`config.mk`:
```
export PLATFORM = ihp-sg13g2
export DESIGN_NAME = regbank_write_arbiter
export DESIGN_NICKNAME = d
export VERILOG_FILES = /design/src/rtl/regbank_write_arbiter_pkg.sv /design/src/rtl/regbank_write_arbiter_rr_pick.sv /design/src/rtl/regbank_write_arbiter.sv
export SDC_FILE = /design/constraint.sdc
export NUM_CORES = 1
export LEC_CHECK = 0
export ABC_AREA = 1
export BUFFER_PORTS_ARGS = -buffer_cell sg13g2_buf_4
export CAP_MARGIN = 10
export CORE_ASPECT_RATIO = 0.8
export CORE_MARGIN = 20
export CORE_UTILIZATION = 45
export CTS_CLUSTER_DIAMETER = 60
export DETAILED_ROUTE_END_ITERATION = 10
export PLACE_DENSITY = 0.73
export SLEW_MARGIN = 20
export SYNTH_ARGS = -nofsm -noshare
export SYNTH_HDL_FRONTEND = slang
export SYNTH_SLANG_ARGS = --single-unit
```
`constraint.sdc`:
```
create_clock -name clk1 -period 3.1 [get_ports clk1]
set_input_delay 0.62 -clock clk1 [delete_from_list [all_inputs] [get_ports clk1]]
set_output_delay 0.62 -clock clk1 [all_outputs]
set_load 0.05 [all_outputs]
```
`src/rtl/regbank_write_arbiter_pkg.sv`:
```
// rtl/regbank_write_arbiter_pkg.sv - shared types, defaults and helpers for the register-bank write arbiter
package regbank_write_arbiter_pkg;

    // Arbiter FSM: IDLE arbitrates per beat, BURST holds the grant on the locked requester
    typedef enum logic {
        ST_IDLE  = 1'b0,
        ST_BURST = 1'b1
    } arb_state_e;

    localparam int          DEF_NREQ    = 3;
    localparam int          DEF_DW      = 32;
    localparam int          DEF_AW      = 5;
    localparam logic [4:0]  DEF_PC_ADDR = 5'h0F;

    // Round-robin successor of a requester index
    function automatic int next_idx(input int idx, input int n);
        return (idx >= n - 1) ? 0 : idx + 1;
    endfunction

endpackage

```
`src/rtl/regbank_write_arbiter_rr_pick.sv`:
```
// rtl/regbank_write_arbiter_rr_pick.sv - NREQ-wide round-robin picker (request vector + pointer -> one-hot grant and index)
module rr_pick
    import regbank_write_arbiter_pkg::*;
#(
    parameter int NREQ = DEF_NREQ,
    parameter int IW   = (NREQ > 1) ? $clog2(NREQ) : 1
) (
    input  logic [NREQ-1:0] req_i,
    input  logic [IW-1:0]   ptr_i,
    output logic [NREQ-1:0] grant_o,
    output logic [IW-1:0]   idx_o,
    output logic            any_o
);

    logic [IW-1:0] cand;

    // Scan ptr, ptr+1, ... wrapping at NREQ; the first requesting slot wins
    always_comb begin
        grant_o = '0;
        idx_o   = '0;
        any_o   = 1'b0;
        cand    = ptr_i;
        for (int k = 0; k < NREQ; k++) begin
            if (!any_o && req_i[cand]) begin
                grant_o[cand] = 1'b1;
                idx_o         = cand;
                any_o         = 1'b1;
            end
            cand = IW'(next_idx(int'(cand), NREQ));
        end
    end

endmodule

```
`src/rtl/regbank_write_arbiter.sv`:
```
// rtl/regbank_write_arbiter.sv - round-robin writeback arbiter onto registerbank write/PC ports; optional same-cycle bypass under REGARB_BYPASS_EN
module regbank_write_arbiter
    import regbank_write_arbiter_pkg::*;
#(
    parameter int             NREQ    = DEF_NREQ,
    parameter int             DW      = DEF_DW,
    parameter int             AW      = DEF_AW,
    parameter logic [AW-1:0]  PC_ADDR = AW'(DEF_PC_ADDR)
) (
    input  logic               clk1,
    input  logic               rst_n,
    input  logic [NREQ-1:0]    req_valid,
    input  logic [NREQ-1:0]    req_last,
    input  logic [NREQ*AW-1:0] req_addr,
    input  logic [NREQ*DW-1:0] req_data,
    output logic [NREQ-1:0]    req_ready,
    output logic [DW-1:0]      rb_write,
    output logic [AW-1:0]      rb_addr,
    output logic               rb_w,
    output logic [DW-1:0]      rb_pc_write,
    output logic               rb_pc_w,
`ifdef REGARB_BYPASS_EN
    input  logic [AW-1:0]      byp_raddr,
    output logic               byp_hit,
    output logic [DW-1:0]      byp_data,
`endif
    output logic               busy
);

    localparam int IW = (NREQ > 1) ? $clog2(NREQ) : 1;

    arb_state_e     state_q, state_d;
    logic [IW-1:0]  ptr_q, ptr_d;
    logic [IW-1:0]  lock_q, lock_d;

    logic [NREQ-1:0] pick_grant;
    logic [IW-1:0]   pick_idx;
    logic            pick_any;

    logic [NREQ-1:0] ready_c;
    logic [IW-1:0]   sel_idx;
    logic            xfer;
    logic            sel_last;
    logic [AW-1:0]   sel_addr;
    logic [DW-1:0]   sel_data;
    logic            sel_is_pc;

    logic            rb_w_q, rb_w_d;
    logic            rb_pc_w_q, rb_pc_w_d;
    logic [AW-1:0]   rb_addr_q, rb_addr_d;
    logic [DW-1:0]   rb_write_q, rb_write_d;
    logic [DW-1:0]   rb_pc_write_q, rb_pc_write_d;

    rr_pick #(
        .NREQ (NREQ),
        .IW   (IW)
    ) u_pick (
        .req_i   (req_valid),
        .ptr_i   (ptr_q),
        .grant_o (pick_grant),
        .idx_o   (pick_idx),
        .any_o   (pick_any)
    );

    // Grant selection: free arbitration in IDLE, locked requester only in BURST
    always_comb begin
        ready_c = '0;
        sel_idx = pick_idx;
        if (state_q == ST_BURST) begin
            ready_c[lock_q] = 1'b1;
            sel_idx         = lock_q;
        end else begin
            ready_c = pick_grant;
        end
    end

    // Ready is forced low while reset is held so nothing can handshake during reset
    assign req_ready = rst_n ? ready_c : '0;

    assign xfer      = |(req_valid & req_ready);
    assign sel_last  = req_last[sel_idx];
    assign sel_addr  = req_addr[int'(sel_idx) * AW +: AW];
    assign sel_data  = req_data[int'(sel_idx) * DW +: DW];
    assign sel_is_pc = (sel_addr == PC_ADDR);

    // FSM next state and round-robin pointer / lock update on each transferred beat
    always_comb begin
        state_d = state_q;
        ptr_d   = ptr_q;
        lock_d  = lock_q;
        if (xfer) begin
            if (state_q == ST_IDLE) begin
                if (sel_last) begin
                    ptr_d = IW'(next_idx(int'(sel_idx), NREQ));
                end else begin
                    state_d = ST_BURST;
                    lock_d  = sel_idx;
                end
            end else if (sel_last) begin
                state_d = ST_IDLE;
                ptr_d   = IW'(next_idx(int'(lock_q), NREQ));
            end
        end
    end

    // Registerbank port next values: one-cycle strobes, data/addr hold between strobes
    always_comb begin
        rb_w_d        = 1'b0;
        rb_pc_w_d     = 1'b0;
        rb_addr_d     = rb_addr_q;
        rb_write_d    = rb_write_q;
        rb_pc_write_d = rb_pc_write_q;
        if (xfer) begin
            if (sel_is_pc) begin
                rb_pc_w_d     = 1'b1;
                rb_pc_write_d = sel_data;
            end else begin
                rb_w_d     = 1'b1;
                rb_addr_d  = sel_addr;
                rb_write_d = sel_data;
            end
        end
    end

    // State, pointer and output registers; reset abandons any burst and pending strobe
    always_ff @(posedge clk1 or negedge rst_n) begin
        if (!rst_n) begin
            state_q       <= ST_IDLE;
            ptr_q         <= '0;
            lock_q        <= '0;
            rb_w_q        <= 1'b0;
            rb_pc_w_q     <= 1'b0;
            rb_addr_q     <= '0;
            rb_write_q    <= '0;
            rb_pc_write_q <= '0;
        end else begin
            state_q       <= state_d;
            ptr_q         <= ptr_d;
            lock_q        <= lock_d;
            rb_w_q        <= rb_w_d;
            rb_pc_w_q     <= rb_pc_w_d;
            rb_addr_q     <= rb_addr_d;
            rb_write_q    <= rb_write_d;
            rb_pc_write_q <= rb_pc_write_d;
        end
    end

    assign rb_w        = rb_w_q;
    assign rb_pc_w     = rb_pc_w_q;
    assign rb_addr     = rb_addr_q;
    assign rb_write    = rb_write_q;
    assign rb_pc_write = rb_pc_write_q;
    assign busy        = (state_q == ST_BURST);

`ifdef REGARB_BYPASS_EN
    logic gp_hit;
    logic pc_hit;

    // Same-cycle forwarding of the write currently strobing into the registerbank
    always_comb begin
        gp_hit   = rb_w_q && (rb_addr_q == byp_raddr);
        pc_hit   = rb_pc_w_q && (byp_raddr == PC_ADDR);
        byp_hit  = gp_hit || pc_hit;
        byp_data = '0;
        if (gp_hit) begin
            byp_data = rb_write_q;
        end else if (pc_hit) begin
            byp_data = rb_pc_write_q;
        end
    end
`endif

endmodule

```
==> reports/results.ini, run 1 <==
[yosys]
synth-seq-cells = 76
yosys.area.top_type = dfrbpq_1
synthFlopType = dfrbpq_1
synth.top_cells.by_area = dfrbpq_1 45%, nand2_1 13%, nand3_1 9.2%, nand2b_1 7.3%, nand4_1 4.3%
synth_top_area_share_pct = 44.6
yosysSeqAreaShare_pct = 44.6
synthCells = 601
yosysUniqueCellTypes = 24
syn_area_mm2 = 0.00836
yosysWarnings = 1
post-synth-top-count-cell = nand2_1
ys_top_cells_by_count = 144 x nand2_1, 85 x nand3_1, 76 x dfrbpq_1
syn-num-nets = 720
avgSynthCellArea_um2 = 13.9

[power]
p_comb_share_pct = 46.4
switching_share_pct = 39.3
vdd_ir_drop_max_v = 0.00906
leakagePower_nw = 474
p_seq_share_pct = 34.4
p_switching_mw = 2.26
intPower_mw = 3.49
clkPwrFrac_pct = 19.2
p_per_area_mw_per_mm2 = 485

[layout]
syn_to_final_growth_pct = 42.0
seqCellArea_mm2 = 0.00372
drive_above_1_share_pct = 29.9
nets = 959
num_antenna_cells = 0
nFillCells = 905
multi_input_area_mm2 = 0.00374
fin_util_pct = 66.5

[critical_path]
crit_type = primary input to register
r2r_cells = 19
reg2reg_from = ptr_q[1]$_DFFE_PN0P_
crit_fanout = 8
required_ns = 3.28
endpoint_kind = register
cp.arrival_ns = 2.71
crit_start = req_valid[1]
cp-start-kind = primary input

[sta]
drv_fanout = 1
setup_viol = 0
final.period_utilization_pct = 81.5
setup_tns_ns = 0
slew_headroom_pct = 90.0
rsz0062_at_grt = false
skew_ns = 0.0149
worst-slew-pin-transition_ns = 0.250
timing.fmax_mhz = 396
period_minus_slack_ns = 2.53
maxSlewViolCount = 0
hold_violations = 0

[drt]
dr_total_vias = 4836
routed_wirelength_um = 23200
drt_first_pass_iters = 5
ant_nets = 0
drc = 0
wl_per_cell_um = 27.5
drtIter0Drc = 289
viasPerCell = 5.74

[global_route]
grt_start_max_net_pins = 17
overflow = 0
grt_pass1_wl_um = 34900
grt_usage_pct = 9.90
antenna_found_initial = 0
grt_pass1_vias = 5001

[clocking]
cts_setup_buffers = 0
worstSkewPairLatency_ns = 0.30
cts_tree = done
cts_buffers = 17
cts.sinks = 76
cts_hold_buf = 0
clk_path_buf_depth = 2
cts-resized-gates = 0
cts-htree-levels = 4
root_buffer = buf_8
clk_pin_slew_worst_paths_ns = 0.03

[min_path]
hp-class = register to register
worstHoldStart = rb_write[20]$_DFFE_PN0P_
min_path_cells = 2

[run_status]
violations = fanout limit
status = complete, but fails checks

[placement]
gp_congestion = 0.570
port_buffers = 193
hpwlAfterDp_um = 19500

[die]
die_h_um = 162
die_x_um = 192
dieArea_mm2 = 0.0311
rows = 31
tap_cells = 0
design.core.area_mm2 = 0.0178
initial_core_util_pct = 46.9
num_io_pins = 194

[run]
drv_cap = 0

critical path, cell delays in order:
cell and delay, ns:
buf_4 0.07, nand3_1 0.06, nand3_1 0.13, nor2_2 0.10, nand3_1 0.11, nand2_2 0.06, nand2_2 0.11, nand2_2 0.09
buf_1 0.21, nand2_1 0.08, nand2_1 0.05, a21oi_2 0.07, nor2_2 0.18, nand2_2 0.18, buf_1 0.16, buf_1 0.13
buf_1 0.16, nand3_1 0.07, nand2_1 0.06
final timing paths:
path	end	slack (ns)
min in group asynchronous	rb_write[26]$_DFFE_PN0P_	0.70
hold / removal	rb_write[20]$_DFFE_PN0P_	0.29
setup reg to reg	rb_write[7]$_DFFE_PN0P_	0.58
max in group asynchronous	rb_write[3]$_DFFE_PN0P_	1.38
hold reg to reg	rb_write[20]$_DFFE_PN0P_	0.29
setup / recovery	rb_write[7]$_DFFE_PN0P_	0.57
power by group through the flow:
stage	Clock (mW)	Combinational (mW)	Sequential (mW)
2_1_floorplan	0	1.37	2.44
3_3_place_gp	0	2.61	1.98
3_5_place_dp	0	2.66	1.99
4_1_cts	1.11	2.67	1.98
5_1_grt	1.15	2.89	2.00
6_report	1.10	2.67	1.98
metrics by stage:
step	setup WS [ns]	hold WS, ns	power [mW]	area (µm²)	std cells
floorplan	0.924	0.279	3.80	8360	601
global placement	0.493	0.279	4.58	11100	821
detailed placement	0.330	0.282	4.64	11100	821
CTS	0.632	0.289	5.76	11900	842
global route	0.388	0.299	6.04	11900	842
finish	0.573	0.287	5.75	11900	842
state kept, by name, indices dropped and copies added (netlist names):
| name | count |
|---|---|
| busy | 1 |
| rb_pc_w | 1 |
| rb_pc_write | 32 |
| rb_w | 1 |
| rb_write | 32 |
| rb_addr | 5 |
| lock_q | 2 |
| ptr_q | 2 |
routing by layer:
layer,up-vias,wire (µm),share of wire (%),GRT usage [%]
Metal1,2484,-,-,-
Metal2,2182,11500,50,23.3
Metal3,158,10800,47,16.7
Metal4,12,767,3.3,0.288
Metal5,-,63,0.27,0
logic make-up after synthesis:
group / synth area share, %
AOI/OAI and AO/OA: 5.08
buffers and inverters: 10.6
DFF: 44.6
and+or+nand+nor: 39.7
cells in the final DEF (no fill, tap or decap):
| master | count |
|---|---|
| nor2_2 | 5 |
| nand2_1 | 144 |
| nand2_2 | 27 |
| inv_1 | 53 |
| and2_1 | 1 |
| buf_4 | 193 |
| buf_16 | 16 |
| dfrbpq_1 | 76 |
| nor3_1 | 4 |
| nor2b_1 | 3 |
| a21oi_2 | 3 |
| nand4_1 | 33 |
| nand3_1 | 85 |
| inv_4 | 2 |
| o21ai_1 | 39 |
| nor2_1 | 11 |
| nor2b_2 | 2 |
| buf_8 | 1 |
| buf_1 | 70 |
| buf_2 | 1 |
| inv_2 | 2 |
| a21oi_1 | 3 |
| nand2b_1 | 67 |
| nor4_1 | 1 |
cell type report:
class / instances / share of cell area [%]
Multi-Input combinational cell: 428 / 31.6
Sequential cell: 76 / 31.4
Timing Repair Buffer: 264 / 28.0
Clock buffer: 17 / 6.32
Inverter: 53 / 2.55
Clock inverter: 4 / 0.184
Note: power is estimated with default switching activity, not from simulation.
==> inputs of run 2 (changes only) <==
--- a/config.mk
+++ b/config.mk
@@ -13,7 +13,7 @@
 export CORE_UTILIZATION = 45
 export CTS_CLUSTER_DIAMETER = 60
 export DETAILED_ROUTE_END_ITERATION = 10
-export PLACE_DENSITY = 0.73
+export PLACE_DENSITY = 0.76
 export SLEW_MARGIN = 20
 export SYNTH_ARGS = -nofsm -noshare
 export SYNTH_HDL_FRONTEND = slang
==> constraint.sdc (replaced) <==
create_clock -name clk1 -period 2.1 [get_ports clk1]
set_input_delay 0.42 -clock clk1 [delete_from_list [all_inputs] [get_ports clk1]]
set_output_delay 0.42 -clock clk1 [all_outputs]
set_load 0.05 [all_outputs]
==> reports/results.ini, run 2 (synthesis results as in run 1) <==
[clocking]
cts-htree-levels = 4  ; unchanged
worstSkewPairLatency_ns = 0.29  ; was 0.30 ns
clk_path_buf_depth = 2  ; unchanged
cts.sinks = 76  ; unchanged
cts_hold_buf = 0  ; unchanged
clk_pin_slew_worst_paths_ns = 0.03  ; about the same
cts_buffers = 17  ; unchanged
root_buffer = buf_8  ; unchanged
cts_tree = done  ; unchanged

[layout]
num_antenna_cells = 0  ; unchanged
layout_commonest_cell = buf_4  ; unchanged
syn_to_final_growth_pct = 46.7  ; was 42.0%
layout_common_cells = 195 x buf_4, 143 x nand2_1, 85 x nand3_1, 74 x dfrbpq_1, 69 x buf_1  ; was 193 x buf_4, 144 x nand2_1, 85 x nand3_1, 76 x dfrbpq_1, 70 x buf_1
nFillCells = 886  ; was 905
drive_above_1_share_pct = 33.2  ; was 29.9%
nets = 987  ; was 959
fin_cells = 870  ; was 842

[critical_path]
crit_fanout = 7  ; was 8
crit_slowest_cell = dfrbpq_2  ; was buf_1
required_ns = 1.68  ; was 3.28 ns
cp-start-kind = register  ; was primary input
endpoint_kind = output port  ; was register
reg2reg_from = ptr_q[1]$_DFFE_PN0P_  ; unchanged
max_stage_delay_ns = 0.24  ; was 0.21 ns
worst-path-buf-inv = 3  ; was 5
crit_path_cell_trace = nor2_2 > nand2_2 > nand3_1 > nor2_2 > nand3_1 > nand2_2 > nand2_2 > buf_2 > o21ai_1 > buf_1 > and2_2 > buf_8  ; was buf_4 > nand3_1 > nand3_1 > nor2_2 > nand3_1 > nand2_2 > nand2_2 > nand2_2 > buf_1 > nand2_1 > nand2_1 > a21oi_2 > nor2_2 > nand2_2 > buf_1 > buf_1 > buf_1 > nand3_1 > nand2_1
r2r_slack_ns = 0.13  ; was 0.58 ns
r2r_end = rb_pc_write[23]$_DFFE_PN0P_  ; was rb_write[7]$_DFFE_PN0P_
crit_type = register to output port  ; was primary input to register
cp.arrival_ns = 1.61  ; was 2.71 ns
r2r_cells = 17  ; was 19
critPathTopFamily = simple AND/OR/NAND/NOR gates  ; unchanged
cp_common_cell = nand2_2

[die]
die_h_um = 162  ; unchanged
die_x_um = 192  ; unchanged
rows = 31  ; unchanged
tap_cells = 0  ; unchanged
num_io_pins = 194  ; unchanged
design.core.area_mm2 = 0.0178  ; unchanged
dieArea_mm2 = 0.0311  ; unchanged
initial_core_util_pct = 46.9  ; unchanged

[sta]
setup_viol = 0  ; unchanged
whs_ns = 0.289  ; was 0.287 ns
setup_tns_ns = 0  ; unchanged
final.period_utilization_pct = 96.8
timing.fmax_mhz = 492
period_minus_slack_ns = 2.03
skew_ns = 0.00435  ; was 0.0149 ns
rsz0062_at_grt = true  ; was false
maxSlewViolCount = 0  ; unchanged
worst-slew-pin-transition_ns = 0.252  ; was 0.250 ns
hold_violations = 0  ; unchanged
drv_fanout = 1  ; unchanged
slew_headroom_pct = 90.0  ; about the same

[min_path]
min_to = rb_pc_write[6]$_DFFE_PN0P_  ; was rb_write[20]$_DFFE_PN0P_
hp-class = register to register  ; unchanged
worstHoldStart = rb_pc_write[6]$_DFFE_PN0P_  ; was rb_write[20]$_DFFE_PN0P_
min_path_cells = 2  ; unchanged

[drt]
routed_wirelength_um = 24700  ; was 23200 µm
drc = 0  ; unchanged
drt_first_pass_iters = 4  ; was 5
drtIter0Drc = 338  ; was 289
dr_total_vias = 4984  ; was 4836
wl_per_cell_um = 28.4  ; was 27.5 µm
viasPerCell = 5.73  ; was 5.74
ant_nets = 0  ; unchanged

[global_route]
grt_usage_pct = 10.4  ; was 9.90%
grt_pass1_vias = 4936  ; was 5001
grt_pass1_wl_um = 36400  ; was 34900 µm
overflow = 0  ; unchanged
grt_start_max_net_pins = 17  ; unchanged
antenna_found_initial = 0  ; unchanged

[power]
vdd_ir_drop_max_v = 0.0276  ; was 0.00906 V
power.total_mw = 8.85  ; was 5.75 mW
leakagePower_nw = 454  ; was 474 nW
p_per_area_mw_per_mm2 = 722  ; was 485 mW/mm²

[placement]
port_buffers = 193  ; unchanged
hpwlAfterDp_um = 20500  ; was 19500 µm
dp.cells = 835  ; was 821
gp_congestion = 0.578  ; was 0.570

[run_status]
status = complete, but fails checks  ; unchanged
violations = fanout limit  ; unchanged

[run]
drv_cap = 0  ; unchanged

[run 2: cell types whose count changed in the layout (fill, tap and decap cells not counted), moves of 2 or more]
cell      previous run  this run
dfrbpq_2             0         2
nor2_2               5         7
buf_2                1        21
buf_8                1         8
nor2_1              11         9
buf_4              193       195
dfrbpq_1            76        74
[run 2: metal layers]
metal | global-route usage [%] | wire (µm) | vias to the layer above
Metal1 | - | - | 2539
Metal3 | 16.5 | 10800 | 138
Metal4 | 0.0575 | 648 | 0
Metal5 | 0 | 0 | -
Metal2 | 26.3 | 13200 | 2307
[run 2: layout make-up]
| type | count | area [µm²] | area share, % |
|---|---|---|---|
| Inverter | 53 | 303 | 2.47 |
| Sequential cell | 76 | 3730 | 30.4 |
| Clock inverter | 4 | 21.8 | 0.178 |
| Multi-Input combinational cell | 428 | 3770 | 30.7 |
| Clock buffer | 17 | 749 | 6.11 |
| Timing Repair Buffer | 292 | 3690 | 30.1 |
[run 2: worst max path at each step]
stage                     depth (start not counted)            startpoint                         end
after floorplan                                  19          req_valid[2]  rb_pc_write[0]$_DFFE_PN0P_
after global placement                           17          req_valid[0]        ptr_q[1]$_DFFE_PN0P_
after detailed placement                         17          req_valid[1]     rb_write[5]$_DFFE_PN0P_
after CTS                                        12  ptr_q[1]$_DFFE_PN0P_                req_ready[1]
after global routing                             13  ptr_q[0]$_DFFE_PN0P_                req_ready[2]
final                                            12  ptr_q[1]$_DFFE_PN0P_                req_ready[1]
[run 2: worst min-delay path: stages, from the launching register on]
cell and delay (ns):
dfrbpq_1 0.18, nand2_1 0.04, nand2_1 0.04
[run 2: power breakdown]
group,switching (mW),internal [mW]
registers,0.230,2.69
clock network,0.483,1.14
logic,2.75,1.55
total,3.47,5.38
[run 2: through the flow]
| step | utilization, % | worst slack, ns | instance area (µm²) |
|---|---|---|---|
| final | 68.7 | 0.0669 | 12300 |
| after global routing | 68.7 | -0.0388 | 12300 |
| after CTS | 67.7 | 0.00431 | 12100 |
| after detailed placement | 63.4 | -0.0961 | 11300 |
| after global placement | 63.4 | 0.0509 | 11300 |
| after floorplan | - | 0.124 | 8360 |
[run 2: repair_timing]
item                                    4_1_cts  5_1_grt
endpoints found under the setup margin        8       71
setup buffers                                 0       14
pin swaps                                     0        7
gates resized for setup                       1       17
